`config.mk`:
```
export PLATFORM = ihp-sg13g2
export DESIGN_NAME = usb2_in_responder_flat
export DESIGN_NICKNAME = d
export VERILOG_FILES = /design/src/rtl/usb2_in_responder_if.sv /design/src/rtl/usb2_in_responder.sv /design/src/flat_wrapper.sv
export SDC_FILE = /design/constraint.sdc
export NUM_CORES = 1
export LEC_CHECK = 0
export ABC_AREA = 1
export BUFFER_PORTS_ARGS = -buffer_cell sg13g2_buf_4
export CELL_PAD_IN_SITES_DETAIL_PLACEMENT = 1
export CELL_PAD_IN_SITES_GLOBAL_PLACEMENT = 2
export CORE_MARGIN = 20
export CORE_UTILIZATION = 33
export DETAILED_ROUTE_END_ITERATION = 7
export PLACE_DENSITY = 0.9
export SKIP_LAST_GASP = 1
export SLEW_MARGIN = 20
export SYNTH_ARGS = -nofsm -noshare
export SYNTH_HDL_FRONTEND = slang
export SYNTH_SLANG_ARGS = --single-unit
```
`constraint.sdc`:
```
create_clock -name phy_clk -period 1.6 [get_ports phy_clk]
set_input_delay 0.16 -clock phy_clk [delete_from_list [all_inputs] [get_ports phy_clk]]
set_output_delay 0.16 -clock phy_clk [all_outputs]
set_load 0.01 [all_outputs]
```
`src/rtl/usb2_in_responder_if.sv`:
```
// Buffer read port and TX byte stream between the IN responder, the endpoint
// buffer mux and the serializer.
interface usb2_in_responder_if;
  logic [8:0] buf_out_addr;
  logic [7:0] buf_out_q;
  logic [9:0] buf_out_len;
  logic       buf_out_hasdata;
  logic       buf_out_arm;
  logic       buf_out_arm_ack;
  logic       tx_valid;
  logic [7:0] tx_data;
  logic       tx_last;
  logic       tx_ready;

  modport master (
    output buf_out_addr, buf_out_arm, tx_valid, tx_data, tx_last,
    input  buf_out_q, buf_out_len, buf_out_hasdata, buf_out_arm_ack, tx_ready
  );

  modport slave (
    input  buf_out_addr, buf_out_arm, tx_valid, tx_data, tx_last,
    output buf_out_q, buf_out_len, buf_out_hasdata, buf_out_arm_ack, tx_ready
  );
endinterface

```
`src/rtl/usb2_in_responder.sv`:
```
// IN-token responder: answers an IN token with DATAx (PID, payload, CRC16), NAK or STALL,
// then waits for the host ACK and releases the endpoint buffer.
module usb2_in_responder #(
  parameter int MAX_PKT     = 512,
  parameter int RD_LAT      = 2,
  parameter int ACK_TIMEOUT = 96
) (
  input  logic                phy_clk,
  input  logic                reset,
  input  logic                i_in_token,
  input  logic [3:0]          i_in_endp,
  output logic                o_busy,
  output logic [3:0]          o_sel_endp,
  input  logic [1:0]          i_endp_mode,
  input  logic [1:0]          i_data_toggle,
  output logic                o_data_toggle_act,
  input  logic                i_host_ack,
  usb2_in_responder_if.master bus
);

  localparam int LAT_W = $clog2(RD_LAT + 2);
  localparam int TMR_W = $clog2(ACK_TIMEOUT + 2);

  localparam logic [1:0] MODE_ISOCH = 2'd1;
  localparam logic [7:0] PID_STALL  = 8'h1E;
  localparam logic [7:0] PID_NAK    = 8'h5A;

  typedef enum logic [3:0] {
    S_IDLE, S_SEL, S_CHK, S_PID, S_DATA, S_CRC_LO, S_CRC_HI, S_WAIT_ACK, S_ARM, S_HSK
  } state_t;

  state_t           r_state;
  logic [3:0]       r_sel_endp;
  logic [9:0]       r_cnt;
  logic [9:0]       r_len;
  logic [15:0]      r_crc;
  logic [LAT_W-1:0] r_wait;
  logic [TMR_W-1:0] r_timer;
  logic             r_iso;
  logic             r_zlp;
  logic             r_tx_valid;
  logic [7:0]       r_tx_data;
  logic             r_tx_last;
  logic             r_arm;
  logic             r_toggle_act;

  logic        w_hs;
  logic        w_iso;
  logic [9:0]  w_len_clamp;
  logic [7:0]  w_pid;
  logic [15:0] w_crc_next;

  // USB CRC16 in reflected form: poly 0x8005 bit-reversed is 0xA001, data enters LSB first.
  function automatic logic [15:0] crc16_byte(input logic [15:0] crc, input logic [7:0] d);
    logic [15:0] c;
    c = crc ^ {8'h00, d};
    for (int b = 0; b < 8; b++) begin
      c = c[0] ? ((c >> 1) ^ 16'hA001) : (c >> 1);
    end
    return c;
  endfunction

  assign w_hs        = r_tx_valid & bus.tx_ready;
  assign w_iso       = (i_endp_mode == MODE_ISOCH);
  assign w_len_clamp = (bus.buf_out_len > 10'(MAX_PKT)) ? 10'(MAX_PKT) : bus.buf_out_len;
  assign w_crc_next  = crc16_byte(r_crc, r_tx_data);

  always_comb begin
    unique case (i_data_toggle)
      2'd0:    w_pid = 8'hC3;
      2'd1:    w_pid = 8'h4B;
      2'd2:    w_pid = 8'h87;
      default: w_pid = 8'h0F;
    endcase
  end

  assign o_busy            = (r_state != S_IDLE);
  assign o_sel_endp        = r_sel_endp;
  assign o_data_toggle_act = r_toggle_act;
  assign bus.buf_out_addr  = r_cnt[8:0];
  assign bus.buf_out_arm   = r_arm;
  assign bus.tx_valid      = r_tx_valid;
  assign bus.tx_data       = r_tx_data;
  assign bus.tx_last       = r_tx_last;

  // NOTE: every state register uses <= so all branches read the pre-edge values consistently.
  always_ff @(posedge phy_clk or posedge reset) begin
    if (reset) begin
      r_state      <= S_IDLE;
      r_sel_endp   <= '0;
      r_cnt        <= '0;
      r_len        <= '0;
      r_crc        <= '0;
      r_wait       <= '0;
      r_timer      <= '0;
      r_iso        <= 1'b0;
      r_zlp        <= 1'b0;
      r_tx_valid   <= 1'b0;
      r_tx_data    <= '0;
      r_tx_last    <= 1'b0;
      r_arm        <= 1'b0;
      r_toggle_act <= 1'b0;
    end else begin
      r_toggle_act <= 1'b0;
      if (r_wait != '0) r_wait <= r_wait - 1'b1;

      unique case (r_state)
        S_IDLE: begin
          if (i_in_token) begin
            r_sel_endp <= i_in_endp;
            r_state    <= S_SEL;
          end
        end

        S_SEL: r_state <= S_CHK;

        S_CHK: begin
          r_cnt      <= '0;
          r_crc      <= 16'hFFFF;
          r_iso      <= w_iso;
          r_zlp      <= ~bus.buf_out_hasdata;
          r_tx_valid <= 1'b1;
          if (r_sel_endp >= 4'd2) begin
            r_tx_data <= PID_STALL;
            r_tx_last <= 1'b1;
            r_state   <= S_HSK;
          end else if (!bus.buf_out_hasdata && !w_iso) begin
            r_tx_data <= PID_NAK;
            r_tx_last <= 1'b1;
            r_state   <= S_HSK;
          end else begin
            r_tx_data <= w_pid;
            r_len     <= bus.buf_out_hasdata ? w_len_clamp : 10'd0;
            r_wait    <= LAT_W'(RD_LAT);
            r_state   <= S_PID;
          end
        end

        S_PID: begin
          if (w_hs) begin
            if (r_len == 10'd0) begin
              r_tx_data <= ~r_crc[7:0];
              r_state   <= S_CRC_LO;
            end else begin
              r_tx_valid <= 1'b0;
              r_state    <= S_DATA;
            end
          end
        end

        // A byte is fetched only once the read pipeline has had RD_LAT cycles for the new address.
        S_DATA: begin
          if (!r_tx_valid) begin
            if (r_wait == '0) begin
              r_tx_valid <= 1'b1;
              r_tx_data  <= bus.buf_out_q;
            end
          end else if (w_hs) begin
            r_crc <= w_crc_next;
            r_cnt <= r_cnt + 10'd1;
            if (r_cnt + 10'd1 == r_len) begin
              r_tx_data <= ~w_crc_next[7:0];
              r_state   <= S_CRC_LO;
            end else begin
              r_tx_valid <= 1'b0;
              r_wait     <= LAT_W'(RD_LAT);
            end
          end
        end

        S_CRC_LO: begin
          if (w_hs) begin
            r_tx_data <= ~r_crc[15:8];
            r_tx_last <= 1'b1;
            r_state   <= S_CRC_HI;
          end
        end

        S_CRC_HI: begin
          if (w_hs) begin
            r_tx_valid <= 1'b0;
            r_tx_data  <= '0;
            r_tx_last  <= 1'b0;
            r_timer    <= '0;
            if (r_iso) begin
              r_arm   <= ~r_zlp;
              r_state <= r_zlp ? S_IDLE : S_ARM;
            end else begin
              r_state <= S_WAIT_ACK;
            end
          end
        end

        // An ACK arriving on the expiry cycle still wins; on timeout the buffer stays armed for retry.
        S_WAIT_ACK: begin
          if (i_host_ack) begin
            r_toggle_act <= 1'b1;
            r_arm        <= 1'b1;
            r_state      <= S_ARM;
          end else if (r_timer == TMR_W'(ACK_TIMEOUT)) begin
            r_state <= S_IDLE;
          end else begin
            r_timer <= r_timer + 1'b1;
          end
        end

        S_ARM: begin
          if (bus.buf_out_arm_ack) begin
            r_arm   <= 1'b0;
            r_state <= S_IDLE;
          end
        end

        S_HSK: begin
          if (w_hs) begin
            r_tx_valid <= 1'b0;
            r_tx_data  <= '0;
            r_tx_last  <= 1'b0;
            r_state    <= S_IDLE;
          end
        end

        default: r_state <= S_IDLE;
      endcase
    end
  end

endmodule

```
`src/flat_wrapper.sv`:
```
// flat-port wrapper written by rule: the top's interface ports become plain ports
module usb2_in_responder_flat 
#(
  parameter int MAX_PKT     = 512,
  parameter int RD_LAT      = 2,
  parameter int ACK_TIMEOUT = 96
)
  (phy_clk, reset, i_in_token, i_in_endp, o_busy, o_sel_endp, i_endp_mode, i_data_toggle, o_data_toggle_act, i_host_ack, bus_buf_out_addr, bus_buf_out_arm, bus_tx_valid, bus_tx_data, bus_tx_last, bus_buf_out_q, bus_buf_out_len, bus_buf_out_hasdata, bus_buf_out_arm_ack, bus_tx_ready);
  usb2_in_responder_if bus_i ();
  input  logic phy_clk;
  input  logic reset;
  input  logic i_in_token;
  input  logic [3:0] i_in_endp;
  output logic o_busy;
  output logic [3:0] o_sel_endp;
  input  logic [1:0] i_endp_mode;
  input  logic [1:0] i_data_toggle;
  output logic o_data_toggle_act;
  input  logic i_host_ack;
  output wire logic [$bits(bus_i.buf_out_addr)-1:0] bus_buf_out_addr;
  output wire logic [$bits(bus_i.buf_out_arm)-1:0] bus_buf_out_arm;
  output wire logic [$bits(bus_i.tx_valid)-1:0] bus_tx_valid;
  output wire logic [$bits(bus_i.tx_data)-1:0] bus_tx_data;
  output wire logic [$bits(bus_i.tx_last)-1:0] bus_tx_last;
  input wire logic [$bits(bus_i.buf_out_q)-1:0] bus_buf_out_q;
  input wire logic [$bits(bus_i.buf_out_len)-1:0] bus_buf_out_len;
  input wire logic [$bits(bus_i.buf_out_hasdata)-1:0] bus_buf_out_hasdata;
  input wire logic [$bits(bus_i.buf_out_arm_ack)-1:0] bus_buf_out_arm_ack;
  input wire logic [$bits(bus_i.tx_ready)-1:0] bus_tx_ready;
  assign bus_buf_out_addr = bus_i.buf_out_addr;
  assign bus_buf_out_arm = bus_i.buf_out_arm;
  assign bus_tx_valid = bus_i.tx_valid;
  assign bus_tx_data = bus_i.tx_data;
  assign bus_tx_last = bus_i.tx_last;
  assign bus_i.buf_out_q = bus_buf_out_q;
  assign bus_i.buf_out_len = bus_buf_out_len;
  assign bus_i.buf_out_hasdata = bus_buf_out_hasdata;
  assign bus_i.buf_out_arm_ack = bus_buf_out_arm_ack;
  assign bus_i.tx_ready = bus_tx_ready;
  usb2_in_responder #(.MAX_PKT(MAX_PKT), .RD_LAT(RD_LAT), .ACK_TIMEOUT(ACK_TIMEOUT)) u_core (.phy_clk(phy_clk), .reset(reset), .i_in_token(i_in_token), .i_in_endp(i_in_endp), .o_busy(o_busy), .o_sel_endp(o_sel_endp), .i_endp_mode(i_endp_mode), .i_data_toggle(i_data_toggle), .o_data_toggle_act(o_data_toggle_act), .i_host_ack(i_host_ack), .bus(bus_i));
endmodule
```
**Word-level counts from Yosys, hierarchy flattened**

Index checks and enable logic that the tools add are counted.

- Bits in writable memories: 0
- Input port bits: 33
- Bits in registers: 67
- Word-level logic and storage cells: 171
- Output and inout bits: 26
- Memories: 0
- Bits in latches: 0
- Bits in read-only memories: 0

- Equal/unequal tests: 35
- Shift operators: 0
- Reductions and logical operators: 25
- Magnitude comparators: 2
- Mux-type cells: 75
- Bitwise logic cells: 17
- $add $sub $neg: 3
- $mul: 0
- Divide/modulo/power cells: 0

Operator list:

| operator | number |
|---|---|
| 16-bit two-way mux | 10 |
| 8-bit two-way mux | 10 |
| 4-bit two-way mux | 15 |
| 10-bit two-way mux | 4 |
| 4-bit case mux with 10 select lines | 1 |
| 8-bit case mux with 5 select lines | 1 |
| 16-bit case mux with 2 select lines | 1 |
| 2-bit inverter with 3-bit output | 8 |
| 8-bit inverter | 3 |
| 8-bit case mux with 3 select lines | 1 |
| 7-bit two-way mux | 3 |
| 2-bit by 1-bit inequality test with 1-bit output (second input constant) | 10 |
| 10-bit case mux with 2 select lines | 1 |
| 1-bit two-way mux | 17 |
| 4-bit by 3-bit == test with 1-bit output (second input constant) | 4 |
| 16-bit by 8-bit bitwise XOR with 16-bit output | 1 |
| 7-bit case mux with 2 select lines | 1 |
| 2-bit two-way mux | 6 |
| 2-bit inequality test (second input constant) | 6 |
| 4-bit AND reduction | 3 |
| 10-bit by 1-bit adder with 10-bit output (second input constant) | 1 |
| 10-bit == test | 1 |
| 10-bit > comparator (second input constant) | 1 |
| 10-bit logical NOT | 1 |
| other kinds (31) | 47 |

**Depth between registers and ports, before layout**

Gate-level depths: netlist (run 1).

- Depth in word-level cells: 22
- Depth in mapped cells: 18
- Gate-level depth less buffers: 17

**Least setup slack after synthesis (run 1)**

No wires, ideal clock.

- Path type: register -> register
- Start: register u_core.r_cnt[0]
- End: register u_core.r_tx_data[0] (netlist: u_core.bus.tx_data[0])
- Library setup time: 0.120 ns
- Slack: 0.074 ns
- Cell stages (with the launch flop): 14
- Required time: 1.480 ns
- Data arrival time: 1.406 ns
- Path through: dfrbpq_1 > buf_16 > nand2_2 > nor3_2 > nand3_1 > nor2_2 > nand3_1 > xor2_1 > xnor2_1 > nand2_2 > nand2_2 > nand2_2 > nand2_1 > nand2_1

- Word-level cells in the longest chain between the ends: 4

Ends and longest elaborated chain:

| what | RTL line | RTL |
|---|---|---|
| from (decl) | usb2_in_responder.sv:34 | `logic [9:0] r_cnt;` |
| from (signal assigned) | usb2_in_responder.sv:160 | `r_cnt <= r_cnt + 10'd1;` |
| 10-bit by 1-bit adder with 10-bit output | usb2_in_responder.sv:161 | `if (r_cnt + 10'd1 == r_len) begin` |
| 10-bit == test | usb2_in_responder.sv:161 |  |
| 3-bit inequality test (no line) | - |  |
| 8-bit AND reduction (no line) | - |  |
| to (signal assigned) | usb2_in_responder.sv:156 | `r_tx_data <= bus.buf_out_q;` |
| to (signal assigned) | usb2_in_responder.sv:162 | `r_tx_data <= ~w_crc_next[7:0];` |
| to (signal assigned) | usb2_in_responder.sv:173 | `r_tx_data <= ~r_crc[15:8];` |
| to (decl) | usb2_in_responder.sv:42 | `logic [7:0] r_tx_data;` |

No other way between the ends.
A chain may end at the register's enable or synchronous reset.

**Final worst setup path (run 1)**

- Start: register u_core.r_cnt[0]
- End: register u_core.r_tx_data[4] (netlist: u_core.bus.tx_data[4])

The elaborated chain is that of the path after synthesis.

==> flow_metrics.tcl, run 1 <==
set metrics [dict create \
    synthFlopType "dfrbpq_1" \
    critical_path.max_stage_delay_ns 0.20 \
    crit_top_cell "nand2_2" \
    final_util_pct 44.4 \
    vias 3630 \
    ys_seq_area_share_pct 46.9 \
    fin_skew_ns 0.00571 \
    setup_ws_ns -0.0854 \
    timing.fmax_ghz 0.593 \
    syn_area_um2 7000 \
    ys_warn_count 1 \
    grt_pass1_vias 3959 \
    ff_latch_area_um2 3290 \
    max_slew_margin_pct 86.0 \
    worstPathBufferInverterCount 2 \
    die_x_um 186 \
    final_common_cell "nand2_1" \
    clk_latency_ns 0.30 \
    slew_viol_final 0 \
    yosysUniqueCellTypes 28 \
    cp_max_fo 3 \
    ir_drop_v 0.0116 \
    grt_start_max_net_pins 17 \
    cts_root_buffer "buf_8" \
    hold_depth 3 \
    start_kind "flip-flop" \
    p_leak_uw 0.705 \
    worstSetupPathDepth 14 \
    gp_congestion 0.521 \
    dieArea_um2 34400 \
    clockBufferDepth 2 \
    cts.sinks 67 \
    coreArea_um2 20300 \
    hpwl_um 13100 \
    synth_top_area_cell "dfrbpq_1" \
    die_h_um 186 \
    synth.top_cell.area_share_pct 46.9 \
    crit_arrival_ns 1.86 \
    min_period_ns 1.69 \
    globalRouteTotalUtil_pct 6.84 \
    rsz0062_at_grt "true" \
    holdWs_ns 0.0362 \
    wl_um 16800 \
    drv_fanout 1 \
    finalSetupViolations 13 \
    cp_slowest_cell "dfrbpq_2" \
    required_ns 1.78 \
    synth_cells 497 \
    antenna_found_initial 0 \
    ys_top_cells_by_area "dfrbpq_1 47%, nand2_1 11%, nand3_1 6.4%" \
    worstPathCellList "nand2_2, nor3_2, buf_2, nand4_1, xor2_1, xnor2_1, nand2_1, nor2b_2, nand2_2, nand2_2, nand2_2, buf_1, nand2_1, nand2_1" \
    cp-end-kind "flip-flop" \
    drt-vias-per-instance 5.84 \
    min_path_type "primary input to flip-flop" \
    status "finished with violations" \
    antennaDiodeCount 0 \
    drt_pass1_iterations 4 \
    drtIter0Drc 102 \
    n_tap_cell 0 \
    grt_pass1_wl_um 26500 \
    syn-num-nets 530 \
    crit_family "simple AND/OR/NAND/NOR gates" \
    maxCapViolations 0 \
    final_nets 644 \
    avgSynthCellArea_um2 14.1 \
    cts_tree "built" \
    drc 0 \
    violations "max-fanout violations, negative setup slack" \
    start_util_pct 34.4 \
    htreeDepth 4 \
    fin_crit_sh_pct 105 \
    path_class "flip-flop to flip-flop" \
    ys_ff_latch 67 \
    layout-drive-gt1-share_pct 20.6 \
    path_clk_slew_ns 0.03 \
    max_slew.worst_pin.slew_ns 0.350 \
    io_buffer_count 58 \
    area_delta_synth_final_pct 29.1 \
    ant_nets 0 \
    power_per_cell_area_nw_per_um2 895 \
    fill_cells 1452 \
    boundaryPins 59 \
    drt-wirelength-per-cell_um 27.0 \
    fp-row-count 37 \
    cts_buffers 17 \
    grt_overflow 0 \
    hold_viol 0 \
    final_cell_mix "91 x nand2_1, 84 x inv_1, 65 x dfrbpq_1" \
    multiInputGateArea_um2 3200 \
    reg2reg_depth 14 \
    power_uw 8090 \
]
==> worst register-to-register path, stage by stage (launching register included) <==
cell and delay (ns):
dfrbpq_2 0.20, nand2_2 0.06, nor3_2 0.11, buf_2 0.11
nand4_1 0.18, xor2_1 0.19, xnor2_1 0.13, nand2_1 0.07
nor2b_2 0.08, nand2_2 0.11, nand2_2 0.07, nand2_2 0.07
buf_1 0.10, nand2_1 0.04, nand2_1 0.05
==> metal layers <==
metal | track usage, % | wire [um] | share of wire [%] | vias to the layer above
Metal3 | 10.4 | 6990 | 42 | 41
Metal1 | - | - | - | 1916
Metal5 | 0 | 0 | 0 | -
Metal4 | 0 | 182 | 1.1 | 0
Metal2 | 17.8 | 9630 | 57 | 1673
==> report_power, final <==
group          total [uW]  switching, uW  internal (uW)
clock network        2170            646           1520
registers            3310            273           3040
logic                2610           1500           1110
==> per-stage QoR <==
stage	TNS [ns]	cells	instance area [um2]	worst slack [ns]
after floorplan	0	497	7000	0.0612
after global placement	0	576	7990	0.0459
after detailed placement	-0.472	576	7990	-0.0617
after CTS	0	612	8880	0.00627
after global routing	-2.27	622	9040	-0.201
final	-0.719	622	9040	-0.0854
==> cell usage after synthesis, drive strengths merged, types with 9 or more instances <==
master	instances
inv	72
a21oi	19
xnor2	17
o21ai	32
buf	21
dfrbpq	67
nor2	36
nand2	112
a22oi	22
nand3	49
xor2	9
==> final timing paths <==
check | end | from | slack (ns)
setup reg to reg | u_core.bus.tx_data[4] | u_core.r_cnt[0] | -0.09
hold / removal | u_core.r_len[3] | bus_buf_out_len[3] | 0.04
setup / recovery | u_core.bus.tx_data[4] | u_core.r_cnt[0] | -0.09
min in group asynchronous | u_core.o_sel_endp[3] | reset | 0.25
hold reg to reg | u_core.r_timer[5] | u_core.r_timer[5] | 0.29
max in group asynchronous | u_core.r_cnt[4] | reset | 0.89
==> area by class of cell <==
cell class                      count  share of cell area (%)
Sequential cell                    67                    36.4
Multi-Input combinational cell    337                    35.4
Timing Repair Buffer              116                    14.8
Clock buffer                       17                    8.29
Inverter                           72                    4.36
Clock inverter                     13                   0.783
==> cell families (layout without fill, tap and decap cells) <==
family,Yosys count,count (layout),share of synthesized area [%]
xor+xnor,26,26,5.39
simple gates,232,232,27.5
mux,5,5,1.30
buf+inv,93,218,8.56
compound gates,74,74,10.3
flops,67,67,46.9
==> state kept, by name, indices dropped and copies added (netlist names), 2 cells and up <==
register / flops
u_core.r_len: 10
u_core.r_crc: 16
u_core.o_sel_endp: 4
u_core.r_wait: 2
u_core.r_timer: 7
u_core.r_state: 4
u_core.r_cnt: 10
u_core.bus.tx_data: 8
==> what timing repair did <==
item,4_1_cts,5_1_grt
setup buffers,6,10
hold buffers,0,0
setup endpoints to repair,12,29
endpoints found under the hold margin,0,0
gates resized for setup,6,21
pin swaps,3,8
(Power assumes the default switching activity.)
==> run 2, diff against run 1 <==
--- a/config.mk
+++ b/config.mk
@@ -7,12 +7,14 @@
 export LEC_CHECK = 0
 export ABC_AREA = 1
 export BUFFER_PORTS_ARGS = -buffer_cell sg13g2_buf_4
-export CELL_PAD_IN_SITES_DETAIL_PLACEMENT = 1
-export CELL_PAD_IN_SITES_GLOBAL_PLACEMENT = 2
+export CELL_PAD_IN_SITES_DETAIL_PLACEMENT = 0
+export CELL_PAD_IN_SITES_GLOBAL_PLACEMENT = 1
 export CORE_MARGIN = 20
-export CORE_UTILIZATION = 33
+export CORE_UTILIZATION = 41
+export CTS_BUF_LIST = sg13g2_buf_8
 export DETAILED_ROUTE_END_ITERATION = 7
-export PLACE_DENSITY = 0.9
+export PLACE_DENSITY = 0.91
+export RECOVER_POWER = 25
 export SKIP_LAST_GASP = 1
 export SLEW_MARGIN = 20
 export SYNTH_ARGS = -nofsm -noshare
==> flow_metrics.tcl, run 2 (synthesized netlist as in run 1, its figures left out) <==
set metrics [dict create \
    drtIter0Drc 180 \
    io_buffer_count 58 \
    drv_fanout 1 \
    worstSetupPathDepth 17 \
    ir_drop_v 0.0125 \
    reg2reg_depth 17 \
    fin_crit_sh_pct 105 \
    worstPathCellList "inv_2, nor3_2, buf_1, nand2_1, nand2b_1, nand2_1, xnor2_1, nand2_1, nor2_1, nand2_1, nor2b_2, nand2_2, buf_2, nand2_2, nand2_2, nand2_2, nand2_2" \
    path_clk_slew_ns 0.03 \
    grt_pass1_wl_um 23200 \
    cp-end-kind "flip-flop" \
    drc 0 \
    vias 3606 \
    antenna_found_initial 0 \
    coreArea_um2 16200 \
    hpwl_um 11700 \
    boundaryPins 59 \
    dr_wl_metal4_um 481 \
    wl_metal3_um 6520 \
    final_common_cell "nand2_1" \
    final_cell_mix "90 x nand2_1, 83 x inv_1, 63 x dfrbpq_1" \
    min_period_ns 1.68 \
    start_kind "flip-flop" \
    status "finished with violations" \
    hp-start "bus_buf_out_hasdata" \
    htreeDepth 4 \
    timing.fmax_ghz 0.594 \
    crit_arrival_ns 1.80 \
    power_per_cell_area_nw_per_um2 823 \
    die_x_um 171 \
    drt-vias-per-instance 5.86 \
    p_leak_uw 0.528 \
    wl_um 15000 \
    violations "max-fanout violations, negative setup slack" \
    worstPathBufferInverterCount 3 \
    rsz0062_at_grt "true" \
    crit_family "simple AND/OR/NAND/NOR gates" \
    fin_skew_ns 0.00790 \
    internal-power_uw 4840 \
    drt_pass1_iterations 4 \
    hold_depth 2 \
    hold_viol 0 \
    start_util_pct 43.1 \
    die_h_um 171 \
    clockBufferDepth 2 \
    grt_overflow 0 \
    cp_max_fo 5 \
    fin_area_um2 8550 \
    switching_power_uw 2190 \
    ant_nets 0 \
    min_path_type "primary input to flip-flop" \
    cts.sinks 67 \
    r2r_start "u_core.r_cnt[2]" \
    n_tap_cell 0 \
    postPlaceCellArea_um2 7910 \
    path_class "flip-flop to flip-flop" \
    p_comb_share_pct 34.3 \
    r2r_slack_ns -0.08 \
    critical_path.max_stage_delay_ns 0.20 \
    cts_tree "built" \
    drt-wirelength-per-cell_um 24.4 \
    fill_cells 947 \
    power_uw 7040 \
    max_slew_margin_pct 86.6 \
    max_slew.worst_pin.slew_ns 0.335 \
    final_nets 637 \
    layout-drive-gt1-share_pct 18.2 \
    cts_buffers 17 \
    p_clk_share_pct 18.7 \
    maxCapViolations 0 \
    postCtsHoldBufs 0 \
    clk_latency_ns 0.23 \
    dieArea_um2 29100 \
    cts_root_buffer "buf_8" \
    switching_share_pct 31.2 \
    globalRouteTotalUtil_pct 7.15 \
    top_register "u_core.r_crc" \
    cp_slowest_cell "dfrbpq_2" \
    gp_congestion 0.509 \
    top_regs "u_core.r_crc: 16 flops, u_core.r_cnt: 10 flops, u_core.r_len: 10 flops" \
    finalSetupViolations 12 \
    largest_reg_flops 16 \
    area_delta_synth_final_pct 22.2 \
    crit_top_cell "nand2_2" \
    grt_start_max_net_pins 17 \
    metal2_length_um 8010 \
    grt_pass1_vias 3686 \
    fp-row-count 33 \
    slew_viol_final 0 \
    antennaDiodeCount 0 \
    startpoint "u_core.r_cnt[2]" \
    pwr-share-seq_pct 47.0 \
    setup_ws_ns -0.0847 \
    required_ns 1.71 \
]
## run 2: final timing paths
kind | to
worst min-delay path | u_core.r_zlp
worst min register to register | u_core.r_timer[5]
worst max-delay path | u_core.r_state[0]
max in group asynchronous | u_core.r_crc[11]
worst max register to register | u_core.r_state[0]
min in group asynchronous | u_core.r_timer[3]
## run 2: what timing repair did
item / CTS / global route
endpoints found under the hold margin: 0 / 0
gates cloned: 0 / 0
setup endpoints to repair: 12 / 18
setup buffers: 7 / 7
pin swaps: 4 / 8
resized for setup: 5 / 22
## run 2: routing by layer
metal / global-route usage (%) / up-vias / part of all wire, %
Metal2: 18.5 / 1636 / 53
Metal5: 0 / - / 0
Metal3: 11.0 / 79 / 43
Metal4: 0 / 0 / 3.2
Metal1: - / 1891 / -
## run 2: layout make-up
type                    instances  area [um2]  share of cell area, %
flip-flops and latches         67        3290                   38.5
multi-input cells             337        3180                   37.2
clock inverters                13        70.8                  0.827
inverters                      72         396                   4.63
repair buffers                109        1220                   14.2
clock buffers                  17         401                   4.69
## run 2: power by group through the flow
stage | Clock, uW | Combinational, uW | Sequential, uW
after global routing | 1400 | 2680 | 3360
after detailed placement | 0 | 2330 | 3330
final | 1320 | 2410 | 3310
after floorplan | 0 | 1640 | 3270
after global placement | 0 | 2270 | 3310
after CTS | 1340 | 2360 | 3310
## run 2: through the flow
stage,cells,setup slack [ns],hold slack (ns),util [%],setup TNS (ns)
floorplan,497,0.0612,0.232,-,0
global placement,571,0.0460,0.273,48.7,0
detailed placement,571,-0.0283,0.283,48.7,-0.206
CTS,608,0.00277,0.0849,52.0,0
global route,615,-0.189,0.0776,52.7,-2.13
finish,615,-0.0847,0.0982,52.7,-0.571
==> run 3, diff against run 2 <==
==> constraint.sdc (replaced) <==
create_clock -name phy_clk -period 1.6 [get_ports phy_clk]
set_input_delay 0.32 -clock phy_clk [delete_from_list [all_inputs] [get_ports phy_clk]]
set_output_delay 0.32 -clock phy_clk [all_outputs]
set_load 0.01 [all_outputs]
==> flow_metrics.tcl, run 3 (synthesized netlist as in run 1, its figures left out) <==
set metrics [dict create \
    status "finished with violations" \
    violations "max-fanout violations, negative setup slack" \
    rsz0062_at_grt "true" \
    area_delta_synth_final_pct 24.6 \
    dieArea_um2 29100 \
    postPlaceCellArea_um2 7950 \
    globalRouteTotalUtil_pct 6.98 \
    slew_viol_final 0 \
    cp_max_fo 8 \
    drt-wirelength-per-cell_um 23.0 \
    crit_arrival_ns 1.76 \
    start_kind "flip-flop" \
    min_period_ns 1.64 \
    grt_start_max_net_pins 17 \
    finalSetupViolations 10 \
    fin_skew_ns 0.0114 \
    top_register "u_core.r_crc" \
    die_x_um 171 \
    cts_tree "built" \
    grt_pass1_vias 3641 \
    largest_reg_flops 16 \
    cts_buffers 17 \
    layout-drive-gt1-share_pct 19.5 \
    cts_root_buffer "buf_8" \
    drtIter0Drc 185 \
    p_leak_uw 0.523 \
    max_slew.worst_pin.slew_ns 0.318 \
    final_cell_mix "87 x nand2_1, 85 x inv_1, 63 x dfrbpq_1" \
    grt_pass1_wl_um 23000 \
    power_per_cell_area_nw_per_um2 818 \
    fin_area_um2 8710 \
    setup_ws_ns -0.0431 \
    pre_cts_ws_ns -0.0278 \
    clockBufferDepth 2 \
    drt_pass1_iterations 4 \
    setup_tns_ns -0.331 \
    final_nets 648 \
    htreeDepth 4 \
    vias 3561 \
    fill_cells 919 \
    cts.sinks 67 \
    cp-end-kind "flip-flop" \
    holdWs_ns 0.263 \
    io_buffer_count 58 \
    die_h_um 171 \
    hpwl_um 11400 \
    antennaDiodeCount 0 \
    hold_viol 0 \
    maxCapViolations 0 \
    gp_congestion 0.503 \
    path_class "flip-flop to flip-flop" \
    min_path_type "primary input to flip-flop" \
    coreArea_um2 16200 \
    fp-row-count 33 \
    max_slew_margin_pct 87.3 \
    boundaryPins 59 \
    ant_nets 0 \
    final_common_cell "nand2_1" \
    path_clk_slew_ns 0.03 \
    n_tap_cell 0 \
    grt_overflow 0 \
    top_regs "u_core.r_crc: 16 flops, u_core.r_cnt: 10 flops, u_core.r_len: 10 flops" \
    antenna_found_initial 0 \
    drt-vias-per-instance 5.69 \
    timing.fmax_ghz 0.609 \
    fin_crit_sh_pct 103 \
    drc 0 \
    postCtsHoldBufs 0 \
    required_ns 1.72 \
    start_util_pct 43.1 \
    clk_latency_ns 0.23 \
    final_util_pct 53.7 \
    ir_drop_v 0.0149 \
    wl_um 14400 \
    drv_fanout 1 \
]
[run 3: cell count changes in the layout (fill, tap and decap cells not counted), sizes merged]
cell         change
buf             +13
dlygate4sd2      -2
[run 3: path summary, 6_finish.rpt]
kind / cells past startpoint / start / to / slack [ns]
max in group asynchronous: 4 / reset / u_core.r_crc[0] / 0.61
hold / removal: 3 / bus_buf_out_len[2] / u_core.r_len[2] / 0.26
min in group asynchronous: 3 / reset / u_core.r_crc[6] / 0.68
hold reg to reg: 2 / u_core.r_timer[5] / u_core.r_timer[5] / 0.29
setup reg to reg: 13 / u_core.r_cnt[0] / u_core.bus.tx_data[3] / -0.04
setup / recovery: 13 / u_core.r_cnt[0] / u_core.bus.tx_data[3] / -0.04
[run 3: cell type report]
class                           count  area [um2]  share of cell area [%]
Sequential cell                    67        3290                    37.7
Multi-Input combinational cell    337        3200                    36.7
Timing Repair Buffer              120        1360                    15.6
Clock buffer                       17         401                    4.60
Inverter                           72         392                    4.50
Clock inverter                     13        70.8                   0.812
[run 3: worst max-delay path, stage by stage (launching register included)]
cell and delay, ns:
dfrbpq_2 0.20, nand2_2 0.07, nor3_2 0.12, nand3_1 0.14, nor2_2 0.09, nand3_1 0.15, xor2_1 0.16, xnor2_1 0.14
nand2_2 0.13, nand2_2 0.08, nand2_2 0.06, buf_8 0.10, nand2_1 0.04, nand2_1 0.05
[run 3: metal layers]
| metal | GRT usage, % | vias to the layer above | wire length [um] | share of wire (%) |
|---|---|---|---|---|
| Metal4 | 0.0474 | 0 | 330 | 2.3 |
| Metal3 | 10.9 | 70 | 6300 | 44 |
| Metal2 | 17.7 | 1572 | 7760 | 54 |
| Metal5 | 0 | - | 0 | 0 |
| Metal1 | - | 1919 | - | - |
[run 3: power by group]
part	switching (uW)	internal (uW)
clock network	507	796
registers	276	3040
logic	1410	1110
total	2190	4940
[run 3: timing repair]
item | 4_1_cts | 5_1_grt
resized for setup | 1 | 30
pin swaps | 4 | 18
hold endpoints to repair | 0 | 0
setup endpoints to repair | 12 | 20
setup buffers | 6 | 15
[run 3: through the flow]
| stage | power, uW | cells |
|---|---|---|
| after CTS | 6990 | 612 |
| final | 7130 | 626 |
| after detailed placement | 5640 | 576 |
| after floorplan | 4910 | 497 |
| after global routing | 7550 | 626 |
| after global placement | 5580 | 576 |
